--- src/rtl/pri_enc_pkg.sv ---
// Shared constants and helpers for the parametrised priority encoder.
package pri_enc_pkg;

  localparam logic        MODE_FIXED = 1'b0;
  localparam logic        MODE_RR    = 1'b1;
  localparam int unsigned PC_MAX_W   = 1024;

  // Clearing the lowest set bit leaves a non-zero value only when two or more bits are set.
  function automatic logic popcount_gt1(input logic [PC_MAX_W-1:0] v);
    return (v & (v - 1'b1)) != '0;
  endfunction

endpackage

--- src/rtl/pri_find_first.sv ---
// Combinational search for the first set bit of vec, starting at start and wrapping.
module pri_find_first #(
  parameter  int unsigned N     = 8,
  localparam int unsigned IDX_W = $clog2(N)
) (
  input  logic [N-1:0]     vec,
  input  logic [IDX_W-1:0] start,
  output logic             found,
  output logic [IDX_W-1:0] idx
);

  localparam logic [IDX_W:0] N_EXT = (IDX_W+1)'(N);

  logic [2*N-1:0]   dbl;
  logic [N-1:0]     rot;
  logic [IDX_W-1:0] off;
  logic [IDX_W:0]   sum;

  // The doubled vector makes the rotate a plain shift; start is always below N.
  always_comb begin
    dbl   = {vec, vec} >> start;
    rot   = dbl[N-1:0];
    found = |vec;
    off   = '0;
    for (int unsigned i = N; i > 0; i--) begin
      if (rot[i-1]) off = IDX_W'(i - 1);
    end
    sum = {1'b0, start} + {1'b0, off};
    idx = (sum >= N_EXT) ? IDX_W'(sum - N_EXT) : IDX_W'(sum);
  end

endmodule

--- src/rtl/priority_encoder_rr.sv ---
// N-to-log2(N) priority encoder with fixed or round-robin arbitration and a
// registered valid/ready output stage plus an accepted-grant counter.
module priority_encoder_rr
  import pri_enc_pkg::*;
#(
  parameter  int unsigned N     = 8,
  parameter  int unsigned CNT_W = 16,
  localparam int unsigned IDX_W = $clog2(N)
) (
  input  logic             clk,
  input  logic             rst_n,
  input  logic [N-1:0]     req,
  input  logic             mode_rr,
  input  logic             out_ready,
  output logic             out_valid,
  output logic [IDX_W-1:0] out_idx,
  output logic [N-1:0]     out_onehot,
  output logic             out_multi,
  output logic [CNT_W-1:0] grant_cnt
);

  logic [IDX_W-1:0] ptr;
  logic [IDX_W-1:0] start;
  logic [IDX_W-1:0] winner;
  logic             found;
  logic             load;

  assign load  = !out_valid || out_ready;
  assign start = (mode_rr == MODE_RR) ? ptr : '0;

  pri_find_first #(.N(N)) u_find (
    .vec   (req),
    .start (start),
    .found (found),
    .idx   (winner)
  );

  always_ff @(posedge clk or negedge rst_n) begin
    if (!rst_n) begin
      out_valid  <= 1'b0;
      out_idx    <= '0;
      out_onehot <= '0;
      out_multi  <= 1'b0;
      grant_cnt  <= '0;
      ptr        <= '0;
    end else begin
      if (out_valid && out_ready) grant_cnt <= grant_cnt + 1'b1;
      if (load) begin
        if (found) begin
          out_valid  <= 1'b1;
          out_idx    <= winner;
          out_onehot <= N'(1) << winner;
          out_multi  <= popcount_gt1(PC_MAX_W'(req));
          ptr        <= (winner == IDX_W'(N - 1)) ? '0 : IDX_W'(winner + 1'b1);
        end else begin
          // out_idx deliberately keeps the last granted index
          out_valid  <= 1'b0;
          out_onehot <= '0;
          out_multi  <= 1'b0;
        end
      end
    end
  end

endmodule

--- config.mk ---
export PLATFORM = ihp-sg13g2
export DESIGN_NAME = priority_encoder_rr
export DESIGN_NICKNAME = d
export VERILOG_FILES = /design/src/rtl/pri_enc_pkg.sv /design/src/rtl/pri_find_first.sv /design/src/rtl/priority_encoder_rr.sv
export SDC_FILE = /design/constraint.sdc
export NUM_CORES = 1
export LEC_CHECK = 0
export ABC_AREA = 0
export BUFFER_PORTS_ARGS = -buffer_cell sg13g2_buf_2
export CAP_MARGIN = 40
export CELL_PAD_IN_SITES_DETAIL_PLACEMENT = 1
export CELL_PAD_IN_SITES_GLOBAL_PLACEMENT = 1
export CORE_MARGIN = 18
export CORE_UTILIZATION = 30
export CTS_CLUSTER_DIAMETER = 120
export DETAILED_ROUTE_END_ITERATION = 10
export PLACE_DENSITY_LB_ADDON = 0.1
export SETUP_SLACK_MARGIN = 0.4
export SYNTH_ARGS = -nofsm -noshare
export SYNTH_HDL_FRONTEND = slang
export SYNTH_HIERARCHICAL = 1
export SYNTH_SLANG_ARGS = --single-unit
--- constraint.sdc ---
create_clock -name clk -period 3.3 [get_ports clk]
set_input_delay 0.165 -clock clk [delete_from_list [all_inputs] [get_ports clk]]
set_output_delay 0.165 -clock clk [all_outputs]
set_load 0.005 [all_outputs]
### Yosys cells after proc, flatten, opt, wreduce, memory -nomap -nowiden

Index checks and enable logic that the tools add are counted.
Widths: inputs -> output; s select.

| operators by class | value |
|---|---|
| $lt $le $gt $ge | 1 |
| reduce and logical (&&, ||, !) cells | 6 |
| mux-type cells | 14 |
| divide/modulo/power cells | 0 |
| shifts and indexed selects | 2 |
| bitwise logic cells | 1 |
| multipliers | 0 |
| equality and inequality tests | 1 |
| add/sub/neg operators | 5 |

Operators by type and width:

| operator | number |
|---|---|
| $and 8x1024->1024 | 1 |
| $reduce_bool 1024->1 | 1 |
| $mux 3 | 11 |
| $add 16x1->16 const B | 1 |
| $shr 16x3->8 | 1 |
| $sub 8x1->9 const B | 1 |
| $mux 8 | 1 |
| $reduce_or 8->1 | 1 |
| $shl 1x3->8 const A | 1 |
| $add 3x3->4 | 1 |
| $ge 4x4->1 const B | 1 |
| $add 3x1->3 const B | 1 |
| $eq 3x3->1 const B | 1 |
| $sub 3x1->3 const B | 1 |
| $mux 1 | 2 |
| $reduce_and 2->1 | 1 |
| $logic_and 1x1->1 | 1 |
| $logic_not 1->1 | 1 |
| $logic_or 1x1->1 | 1 |

| storage, ports and cells | value |
|---|---|
| latch bits | 0 |
| ROM bits | 0 |
| memories | 0 |
| output and inout port bits | 29 |
| memory bits (writable) | 0 |
| logic and storage cells | 36 |
| register bits | 32 |
| bits of input ports | 12 |

### Longest topological paths before layout

Gate-level depths: netlist (run 1).

| depth | value |
|---|---|
| depth after elaboration | 15 |
| depth in mapped cells | 15 |
| depth with buffers taken out | 13 |

### Hierarchy

Netlist (run 1), hierarchy kept.

By module, submodules not included:

| module | instances | area each (µm²) | seq. area each (µm²) | cells each |
|---|---|---|---|---|
| priority_encoder_rr | 1 | 2589.0 | 1567.6 | 133 |
| pri_find_first | 1 | 1444.2 | 0.0 | 104 |

### Worst setup path after synthesis (run 1)

No wires, ideal clock.

| timing | value |
|---|---|
| path type | register -> register |
| from | reg ptr[1] |
| to | reg out_onehot[4] |
| library setup time | 117 ps |
| stages on the path, launching flop included | 16 |
| slack | 1334 ps |
| buffers on the path | 2 |
| arrival time | 1849 ps |
| data required time | 3183 ps |
| period minus slack after synthesis | 1966 ps |
| cells stage by stage | dfrbpq_1 > and2_1 > buf_16 > buf_16 > mux4_1 > a21oi_2 > nand3_1 > nor4_2 > nand2b_2 > a21oi_2 > nor4_2 > xnor2_1 > and2_1 > nand2b_1 > nor3_1 > a21o_1 |

| on the way | value |
|---|---|
| word-level cells in the longest chain between the ends | 15 |
| elaborated cells on any way between the ends | 16 |
| classes of those cells | add/sub: 2; order compare: 1; shift: 2; mux: 11 |

Ends and longest elaborated chain:

| element | RTL line | RTL |
|---|---|---|
| from (decl) | priority_encoder_rr.sv:22 | `logic [IDX_W-1:0] ptr;` |
| from (signal assigned) | priority_encoder_rr.sv:54 | `ptr <= (winner == IDX_W'(N - 1)) ? '0 : IDX_W'(winner + 1'b1);` |
| $mux 3 * | priority_encoder_rr.sv:29 | `assign start = (mode_rr == MODE_RR) ? ptr : '0;` |
| named net start[1] | priority_encoder_rr.sv:23 | `logic [IDX_W-1:0] start;` |
| $shr 16x3->8 | pri_find_first.sv:21 | `dbl = {vec, vec} >> start;` |
| $mux 3 (8 in series) | pri_find_first.sv:26 | `if (rot[i-1]) off = IDX_W'(i - 1);` |
| $add 3x3->4 * | pri_find_first.sv:28 | `sum = {1'b0, start} + {1'b0, off};` |
| $ge 4x4->1 or $sub 3x1->3 (tied branches) | pri_find_first.sv:29 | `idx = (sum >= N_EXT) ? IDX_W'(sum - N_EXT) : IDX_W'(sum);` |
| $mux 3 * | pri_find_first.sv:29 |  |
| named net winner[2] | priority_encoder_rr.sv:24 | `logic [IDX_W-1:0] winner;` |
| $shl 1x3->8 * | priority_encoder_rr.sv:52 | `out_onehot <= N'(1) << winner;` |
| $mux 8 * | priority_encoder_rr.sv:49 | `if (found) begin` |
| to (signal assigned) | priority_encoder_rr.sv:52 |  |
| to (decl) | priority_encoder_rr.sv:17 | `output logic [N-1:0] out_onehot,` |

Mark *: on every way through the listed nets, which the timed path passes. The rest lies on a longest branch.
A chain may end at the register's enable or synchronous reset.

### Worst setup path in the final report (run 1)

Ends and elaborated chain as after synthesis.

==> run_results.csv, run 1 <==
group,metric,value,unit
critical_path,required,3400,ps
yosys,syn-instance-count,237,
yosys,ys_types,36,
drt,viasPerCell,6.33,
sta,timing.fmax,413,MHz
clocking,cts_tree,"done",
sta,setup_viol,0,
cells_and_area,final_common_cell,"buf_2",
floorplan,rows,30,
sta,max_slew.worst_pin.slew,344,ps
cells_and_area,multiInputGateArea,2230,um2
clocking,insertion_delay,220,ps
floorplan,die_h,152,um
clocking,htree_levels,3,
yosys,seq_area_frac_synth,0.389,
yosys,netlist_area,4030,um2
pwr,power_frac_seq,0.528,
clocking,ctsLongestPathBuffers,2,
clocking,cts_buffers,9,
cells_and_area,nets,312,
cells_and_area,seq_area,1570,um2
hold_path,hp-class,"in -> async",
sta,relSlewSlack,0.863,
global_route,antenna_found_initial,0,
clocking,cts_setup_buffers,0,
critical_path,arrival,2520,ps
clocking,cts_hold_buf,0,
critical_path,crit_path_end_kind,"flop",
sta,timing.final.crit_share,0.734,
sta,hold_violations,0,
place,io_buffers,40,
clocking,clkTransAtPathRegs,40,ps
yosys,yosysWarnings,4,
place,dpl.hpwl,6680,um
yosys,syn_nets,249,
drt,wl_per_cell,28.0,um
critical_path,crit_fanout,7,
drt,drt-total-wl,8330,um
pwr,power,1.38,mW
critical_path,r2r_cells,14,
sta,hold_ws,134,ps
cells_and_area,syn2layout_area_growth,11.5,%
pwr,p_sw_frac,0.274,
critical_path,start_kind,"flop",
pwr,p_leak,532,nW
pwr,worst_ir_drop_vdd,2330,uV
global_route,first_global_vias,2128,
drt,drtIter0Drc,86,
critical_path,crit_top_cell,"and2_1",
critical_path,critical_path_class,"reg -> reg",
run,drv_cap,0,
cells_and_area,final_cell_mix,"buf_2 (40), dfrbpq_1 (32), xnor2_1 (19), buf_1 (19), nor2_1 (17)",
floorplan,n_tap_cell,0,
pwr,p_int,1.00,mW
global_route,grt_max_degree,9,
floorplan,core-area,13100,um2
sta,rsz0062_at_grt,"no",
pwr,clkPwrFrac,0.137,
place,place_congestion,0.474,
cells_and_area,fillers,951,
clocking,root_buffer,"buf_4",
critical_path,cpPeakStageDelay,270,ps
global_route,grt_use_total,0.0501,
sta,drv_slew,0,
sta,skew,4.09,ps
global_route,grt_pass1_wl,13500,um
pwr,switchingPower,0.378,mW
critical_path,cp_cell_sequence,"and2_1 > buf_1 > mux2_2 > mux2_1 > nor4_1 > a22oi_1 > nand2_1 > a21oi_2 > nor4_2 > xnor2_1 > and2_1 > nand2b_1 > nor3_1 > a21o_1",
global_route,overflow,0,
cells_and_area,fin_area,4500,um2
clocking,cts_num_sinks,32,
sta,post-route-min-period,2420,ps
drt,ant_nets,0,
cells_and_area,drive_gt1_frac,0.215,
floorplan,io_pins,41,
drt,first_pass_iters,4,
outcome,run_status,"finished, final reports clean",
clocking,cts_resized,0,
yosys,syn_avg_cell_area,17.0,um2
pwr,power.density,307,nW/um2
floorplan,die-area,23100,um2
drt,vias,1886,
floorplan,die_x,152,um
pwr,p_comb_frac,0.335,
drt,drcViolationCount,0,
place,placed_area,4370,um2
sta,drv_fanout,0,
critical_path,critPathSlowestCell,"mux2_2",
cells_and_area,antenna_cells,0,
sta,finalSetupTns,0,ps
floorplan,start_util,0.307,
yosys,ys_ff_latch,32,
==> kinds of logic after synthesis <==
family	Yosys count	share of synthesized area
flip-flops	32	0.389
multiplexers	20	0.123
buffers and inverters	19	0.0580
XOR/XNOR	21	0.0756
AND/OR/NAND/NOR	112	0.268
AO/OA/AOI/OAI	33	0.0863
==> through the flow <==
| step | std cells | utilization | setup slack [ps] |
|---|---|---|---|
| 6_report | 298 | 0.343 | 877 |
| 5_1_grt | 298 | 0.343 | 637 |
| 4_1_cts | 298 | 0.343 | 829 |
| 3_5_place_dp | 289 | 0.333 | 802 |
| 3_3_place_gp | 289 | 0.333 | 775 |
| 2_1_floorplan | 237 | - | 1330 |
==> power groups by stage <==
stage | Clock [mW] | Combinational (mW) | Sequential, mW
after floorplan | 0 | 0.347 | 0.723
after global placement | 0 | 0.470 | 0.737
after detailed placement | 0 | 0.467 | 0.740
after CTS | 0.194 | 0.469 | 0.734
after global routing | 0.210 | 0.516 | 0.743
final | 0.189 | 0.463 | 0.729
==> worst max-delay path: cells and delay by family, from the launching register on <==
kind	cells	cell delay, ps
AOI/OAI and AO/OA	3	310
xor gates and xnor gates	1	210
buffers and inverters	1	200
DFF	1	190
muxes	2	440
and+or+nand+nor	7	960
==> worst paths after layout <==
path	slack [ps]	endpoint	startpoint
worst max-delay path	880	out_onehot[4]	ptr[1]
worst min-delay path	130	grant_cnt[10]	rst_n
worst max register to register	880	out_onehot[4]	ptr[1]
worst min register to register	280	grant_cnt[15]	grant_cnt[15]
max in group asynchronous	2620	ptr[2]	rst_n
min in group clk	160	grant_cnt[0]	out_ready
==> cells in the mapped netlist (all sizes together) <==
library cell / number / area (um2)
a21o: 6 / 76.2
a21oi: 9 / 92.5
a221oi: 1 / 14.5
a22oi: 6 / 65.1
and2: 7 / 63.5
and3: 2 / 25.4
and4: 2 / 29.0
buf: 7 / 169
dfrbpq: 32 / 1570
inv: 12 / 65.3
mux2: 14 / 269
mux4: 6 / 229
nand2: 16 / 116
nand2b: 10 / 96.2
nand3: 8 / 72.6
nand3b: 4 / 50.8
nand4: 5 / 54.4
nor2: 17 / 123
nor2b: 10 / 90.7
nor3: 12 / 116
nor4: 7 / 109
o21ai: 11 / 99.8
or2: 7 / 63.5
or3: 1 / 12.7
or4: 4 / 58.1
xnor2: 19 / 276
xor2: 2 / 29.0
==> flip-flops by register name (all words and copies together), names as in the netlist <==
register and count:
grant_cnt 16, out_onehot 8, out_idx 3, ptr 3, out_multi 1, out_valid 1
==> routing by layer <==
metal / GRT usage / up-vias / wire [um]
Metal5: 0 / - / 0
Metal4: 0 / 0 / 8
Metal3: 0.0790 / 2 / 3730
Metal2: 0.127 / 885 / 4590
Metal1: - / 999 / -
==> final cells by class <==
cell class	count	area share
multi-input cells	186	0.496
flip-flops and latches	32	0.349
repair buffers	59	0.111
clock buffers	9	0.0291
inverters	12	0.0145
Power figures use the tool's default switching activity.
==> run 2: changes to the inputs <==
--- a/config.mk
+++ b/config.mk
@@ -5,7 +5,7 @@
 export SDC_FILE = /design/constraint.sdc
 export NUM_CORES = 1
 export LEC_CHECK = 0
-export ABC_AREA = 0
+export ABC_AREA = 1
 export BUFFER_PORTS_ARGS = -buffer_cell sg13g2_buf_2
 export CAP_MARGIN = 40
 export CELL_PAD_IN_SITES_DETAIL_PLACEMENT = 1
==> constraint.sdc (replaced) <==
create_clock -name clk -period 2.2 [get_ports clk]
set_input_delay 0.11 -clock clk [delete_from_list [all_inputs] [get_ports clk]]
set_output_delay 0.11 -clock clk [all_outputs]
set_load 0.005 [all_outputs]
==> run 2 against run 1 <==
Cell area decreased by 1.5%. Sequential power grew 50%. Synthesized cell count up 8.4%. Clock-buffer cell count is the same. Cell count increased by 9.1%. Non-clock buffer count up 3. Global-route usage hardly changed.
==> run_results.csv, run 2 <==
group,metric,value,unit
critical_path,start_kind,"flop",
place,dpl.hpwl,5860,um
cells_and_area,syn2layout_area_growth,24.2,%
sta,timing.final.crit_share,0.812,
sta,finalSetupTns,0,ps
clocking,htree_levels,3,
drt,dr_wl_metal4,24,um
critical_path,critPathSlowestCell,"dfrbpq_2",
critical_path,critical_path_class,"reg -> reg",
cells_and_area,drive_gt1_frac,0.357,
clocking,root_buffer,"buf_4",
yosys,seq_area_frac_synth,0.439,
sta,drv_slew,0,
floorplan,die_x,145,um
critical_path,crit_top_cell,"nand2_2",
global_route,grt_use_total,0.0502,
global_route,antenna_found_initial,0,
yosys,ys.flop_type,"dfrbpq_1",
cells_and_area,final_cell_mix,"buf_2 (42), nand2_1 (38), nand2_2 (33)",
pwr,worst_ir_drop_vdd,3820,uV
sta,hold_violations,0,
clocking,insertion_delay,220,ps
run,drv_cap,0,
floorplan,die-area,21000,um2
clocking,cts_num_sinks,32,
critical_path,arrival,1870,ps
floorplan,die_h,145,um
drt,vias,1821,
yosys,ys_types,27,
yosys,yosysTopAreaCell,"dfrbpq_1",
place,place_congestion,0.463,
sta,setup_viol,0,
critical_path,startpoint,"ptr[0]",
cells_and_area,top_register,"grant_cnt",
sta,relSlewSlack,0.880,
clocking,cts_buffers,9,
clocking,cts_hold_buf,0,
drt,viasPerCell,5.60,
cells_and_area,final_common_cell,"buf_2",
yosys,yosysTopAreaCellShare,0.439,
drt,drcViolationCount,0,
clocking,ctsLongestPathBuffers,2,
critical_path,cp_cell_sequence,"nand2_2 > inv_4 > inv_8 > buf_8 > nand2_1 > nand3_1 > nand3_1 > nand2_2 > nor2_2 > nand2_2 > nand2_2 > nand2b_2 > xnor2_1 > nand3_1 > nand2_1 > nand2_2 > nand2_2 > inv_2 > nor2_2 > inv_2 > o21ai_1",
global_route,first_global_vias,2009,
drt,drt-total-wl,7550,um
place,io_buffers,40,
cells_and_area,stdcell_count,325,
yosys,syn-instance-count,257,
yosys,syn_nets,269,
sta,rsz0062_at_grt,"yes",
cells_and_area,largest_register_ff_count,16,
global_route,grt_max_degree,9,
clocking,clkTransAtPathRegs,40,ps
critical_path,crit_fanout,6,
pwr,power.density,520,nW/um2
floorplan,rows,28,
yosys,synth_top_cells_by_area,"dfrbpq_1 (44%), nand2_1 (13%), nand3_1 (7.4%)",
yosys,ys_ff_latch,32,
yosys,yosysWarnings,4,
drt,top_layer,"Metal4",
cells_and_area,antenna_cells,0,
critical_path,required,2280,ps
drt,wl_metal2,4570,um
global_route,grt_pass1_wl,12100,um
drt,drtIter0Drc,96,
yosys,netlist_area,3570,um2
floorplan,start_util,0.311,
cells_and_area,fin_area,4430,um2
hold_path,hp-class,"in -> async",
drt,ant_nets,0,
yosys,yosysMostFrequentCell,"nand2_1",
sta,max_slew.worst_pin.slew,300,ps
sta,timing.fmax,560,MHz
pwr,p_leak,436,nW
drt,wl_per_cell,23.2,um
drt,first_pass_iters,4,
sta,post-route-min-period,1790,ps
floorplan,core-area,11500,um2
global_route,overflow,0,
drt,wl_metal3,2960,um
outcome,run_status,"finished, final reports clean",
floorplan,n_tap_cell,0,
sta,drv_fanout,0,
critical_path,r2r-start,"ptr[0]",
sta,skew,5.13,ps
clocking,cts_tree,"done",
cells_and_area,reg_top3,"grant_cnt: 16 flops, out_onehot: 8 flops",
yosys,yosys-top-cells-count,"nand2_1 (63), dfrbpq_1 (32), inv_1 (32)",
yosys,syn_avg_cell_area,13.9,um2
place,placed_area,3940,um2
critical_path,crit_path_end_kind,"flop",
critical_path,cpPeakStageDelay,190,ps
cells_and_area,nets,339,
floorplan,io_pins,41,
place,dpl.cell_count,305,
run 2: layout make-up:
type,instances,area (um2)
sequential,32,1570
clock buffer,9,131
inverter,35,229
multi-input combinational,187,1860
timing repair buffer,62,642
fill,846,7050
run 2: final timing paths:
check	endpoint	slack, ps	cells past startpoint
max	out_onehot[6]	410	21
min	grant_cnt[14]	110	1
max reg2reg	out_onehot[6]	410	21
min reg2reg	out_onehot[5]	290	2
max in group asynchronous	grant_cnt[8]	1580	3
min in group clk	grant_cnt[0]	120	3
run 2: repair_timing:
action,4_1_cts,5_1_grt
gates resized for setup,21,37
endpoints found under the setup margin,11,14
pin swaps,7,28
setup buffers,6,5
run 2: worst max-delay path, delay by kind of cell, from the launching register on:
kind | cells | cell delay (ps)
DFF | 1 | 190
buffers and inverters | 5 | 260
AOI/OAI and AO/OA | 1 | 100
and+or+nand+nor | 14 | 990
xor gates and xnor gates | 1 | 110
run 2: kinds of logic after synthesis:
logic type	after synthesis	synth area share
xor+xnor	12	0.0488
simple gates	145	0.351
buf+inv	38	0.0768
compound gates	30	0.0839
flops	32	0.439
run 2: through the flow:
| stage | util | hold WS, ps | total power [mW] | setup WS, ps |
|---|---|---|---|---|
| floorplan | - | 207 | 1.57 | 537 |
| global placement | 0.343 | 289 | 1.81 | 182 |
| detailed placement | 0.343 | 285 | 1.82 | 163 |
| CTS | 0.365 | 108 | 2.20 | 399 |
| global route | 0.386 | 113 | 2.47 | 255 |
| finish | 0.386 | 114 | 2.31 | 413 |
run 2: power by group:
group,switching [mW],internal [mW]
Combinational,0.501,0.433
Sequential,0.0759,1.01
Clock,0.133,0.149
Total,0.710,1.60
run 2: per-layer routing:
layer / up-vias / GRT usage
Metal4: 0 / 0
Metal5: - / 0
Metal1: 997 / -
Metal3: 8 / 0.0723
Metal2: 816 / 0.137
==> run 3: changes to the inputs <==
--- a/config.mk
+++ b/config.mk
@@ -5,7 +5,7 @@
 export SDC_FILE = /design/constraint.sdc
 export NUM_CORES = 1
 export LEC_CHECK = 0
-export ABC_AREA = 1
+export ABC_AREA = 0
 export BUFFER_PORTS_ARGS = -buffer_cell sg13g2_buf_2
 export CAP_MARGIN = 40
 export CELL_PAD_IN_SITES_DETAIL_PLACEMENT = 1
==> constraint.sdc (replaced) <==
create_clock -name clk -period 1.7 [get_ports clk]
set_input_delay 0.085 -clock clk [delete_from_list [all_inputs] [get_ports clk]]
set_output_delay 0.085 -clock clk [all_outputs]
set_load 0.005 [all_outputs]
==> run 3 against run 2 <==
The flow now finishes with violations (negative setup slack). Routed wire length rose by 23%. Hold slack lost 44 ps. Via count is 17% higher. Total power grew 31%. Critical path type unchanged. Critical endpoint is now out_onehot[7]. Non-clock buffer count rose by 69. Die area is 9.8% higher. First-iteration DRC count down 31%.
==> run_results.csv, run 3 (synthesis gave the netlist of run 1 again) <==
group,metric,value,unit
outcome,run_status,"finished, violations left",
outcome,violations,"negative setup slack",
drt,first_pass_iters,5,
critical_path,critical_path_class,"reg -> reg",
cells_and_area,reg_top3,"grant_cnt: 16 flops, out_onehot: 8 flops",
drt,ant_nets,0,
global_route,overflow,0,
cells_and_area,final_common_cell,"buf_1",
critical_path,r2r_cells,15,
critical_path,rrSetupSlack,-380,ps
pwr,worst_ir_drop_vdd,5520,uV
drt,drtIter0Drc,66,
sta,finalSetupTns,-4070,ps
global_route,grt_pass1_wl,15000,um
cells_and_area,largest_register_ff_count,16,
cells_and_area,final_cell_mix,"buf_1 (76), buf_2 (49), dfrbpq_1 (32)",
cells_and_area,drive_gt1_frac,0.262,
clocking,root_buffer,"buf_4",
critical_path,startpoint,"ptr[1]",
run,drv_cap,0,
floorplan,io_pins,41,
critical_path,start_kind,"flop",
place,place_congestion,0.470,
pwr,p_int,2.17,mW
critical_path,reg2reg_to,"out_onehot[7]",
clocking,cts_num_sinks,32,
clocking,htree_levels,3,
drt,wl_per_cell,25.0,um
sta,drv_fanout,0,
cells_and_area,nets,384,
clocking,cts_hold_buf,0,
pwr,p_comb_frac,0.410,
place,dpl.hpwl,7440,um
global_route,antenna_found_initial,0,
sta,post-route-min-period,2080,ps
place,placed_area,4850,um2
critical_path,endpoint,"out_onehot[7]",
cells_and_area,fillers,963,
clocking,clkTransAtPathRegs,40,ps
sta,skew,5.01,ps
drt,dr_wl_metal4,33,um
floorplan,core-area,13100,um2
clocking,ctsLongestPathBuffers,2,
pwr,power.density,582,nW/um2
sta,relSlewSlack,0.900,
pwr,p_sw_frac,0.281,
global_route,first_global_vias,2367,
drt,wl_metal3,3850,um
critical_path,r2r-start,"ptr[1]",
drt,drcViolationCount,0,
drt,wl_metal2,5380,um
critical_path,required,1780,ps
sta,hold_violations,0,
pwr,switchingPower,0.851,mW
sta,rsz0062_at_grt,"yes",
floorplan,die_h,152,um
critical_path,arrival,2160,ps
pwr,power_frac_seq,0.467,
global_route,grt_max_degree,9,
cells_and_area,fin_area,5190,um2
floorplan,n_tap_cell,0,
sta,drv_slew,0,
critical_path,crit_fanout,8,
floorplan,die_x,152,um
sta,timing.fmax,480,MHz
sta,worst_slack,-384,ps
global_route,grt_use_total,0.0567,
clocking,insertion_delay,220,ps
cells_and_area,antenna_cells,0,
critical_path,crit_path_end_kind,"flop",
floorplan,rows,30,
cells_and_area,top_register,"grant_cnt",
sta,timing.final.crit_share,1.23,
hold_path,hp-class,"in -> async",
cells_and_area,syn2layout_area_growth,28.8,%
cells_and_area,final_util,0.396,
floorplan,start_util,0.307,
pwr,p_leak,486,nW
place,io_buffers,40,
sta,max_slew.worst_pin.slew,251,ps
drt,viasPerCell,5.77,
sta,setup_viol,13,
drt,vias,2135,
floorplan,die-area,23100,um2
clocking,cts_buffers,9,
drt,drt-total-wl,9270,um
pwr,clkPwrFrac,0.123,
clocking,cts_tree,"done",
-- run 3: cell types whose count changed in the layout (fill, tap and decap cells not counted), sizes merged, moves of 9 or more --
cell | previous run | this run
nand2 | 71 | 16
nand3 | 29 | 8
xnor2 | 10 | 19
buf | 71 | 140
mux2 | 0 | 14
inv | 35 | 12
-- run 3: worst min-delay path by stage --
| stage | from | to |
|---|---|---|
| after floorplan | rst_n | grant_cnt[0] |
| after global placement | grant_cnt[15] | grant_cnt[15] |
| after detailed placement | grant_cnt[15] | grant_cnt[15] |
| after CTS | rst_n | grant_cnt[9] |
| after global routing | rst_n | grant_cnt[9] |
| final | rst_n | grant_cnt[9] |
-- run 3: per-layer routing --
| layer | up-vias | global-route usage | share of wire |
|---|---|---|---|
| Metal4 | 2 | 0 | 0.0036 |
| Metal2 | 977 | 0.147 | 0.58 |
| Metal3 | 15 | 0.0868 | 0.42 |
| Metal5 | - | 0 | 0.00043 |
| Metal1 | 1141 | - | - |
-- run 3: metrics by stage --
| step | total power, mW | hold slack [ps] | worst slack, ps | std cells |
|---|---|---|---|---|
| 6_report | 3.02 | 70.1 | -384 | 370 |
| 5_1_grt | 3.23 | 53.5 | -552 | 370 |
| 4_1_cts | 3.00 | 60.6 | -344 | 363 |
| 3_5_place_dp | 2.55 | 279 | -360 | 347 |
| 3_3_place_gp | 2.55 | 269 | -378 | 347 |
| 2_1_floorplan | 2.09 | 182 | -179 | 237 |
-- run 3: final cells by class --
class	instances	area, um2	area share
multi-input cells	186	2310	0.444
flip-flops and latches	32	1570	0.302
repair buffers	131	1120	0.216
clock buffers	9	131	0.0251
inverters	12	68.9	0.0133
-- run 3: timing repair --
action                     4_1_cts  5_1_grt
resized for setup               14       11
pin swaps                        7       15
setup endpoints to repair       14       14
setup buffers                    7        7
-- run 3: power groups by stage --
stage | clock [mW] | sequential [mW] | combinational, mW
floorplan | 0 | 1.40 | 0.684
global route | 0.421 | 1.44 | 1.38
finish | 0.373 | 1.41 | 1.24
global placement | 0 | 1.43 | 1.13
CTS | 0.387 | 1.41 | 1.19
detailed placement | 0 | 1.42 | 1.13
-- run 3: critical path, cell delays in order (launching register included) --
cell      delay [ps]
dfrbpq_1         180
and2_2           130
buf_8             90
mux2_2           200
mux2_1           150
buf_1             80
nor4_2           120
a22oi_1          140
nand2_1           70
a21oi_2           60
nor4_2           160
xnor2_1          150
and2_1           130
nand2b_1          70
buf_4             90
o21ai_1          110
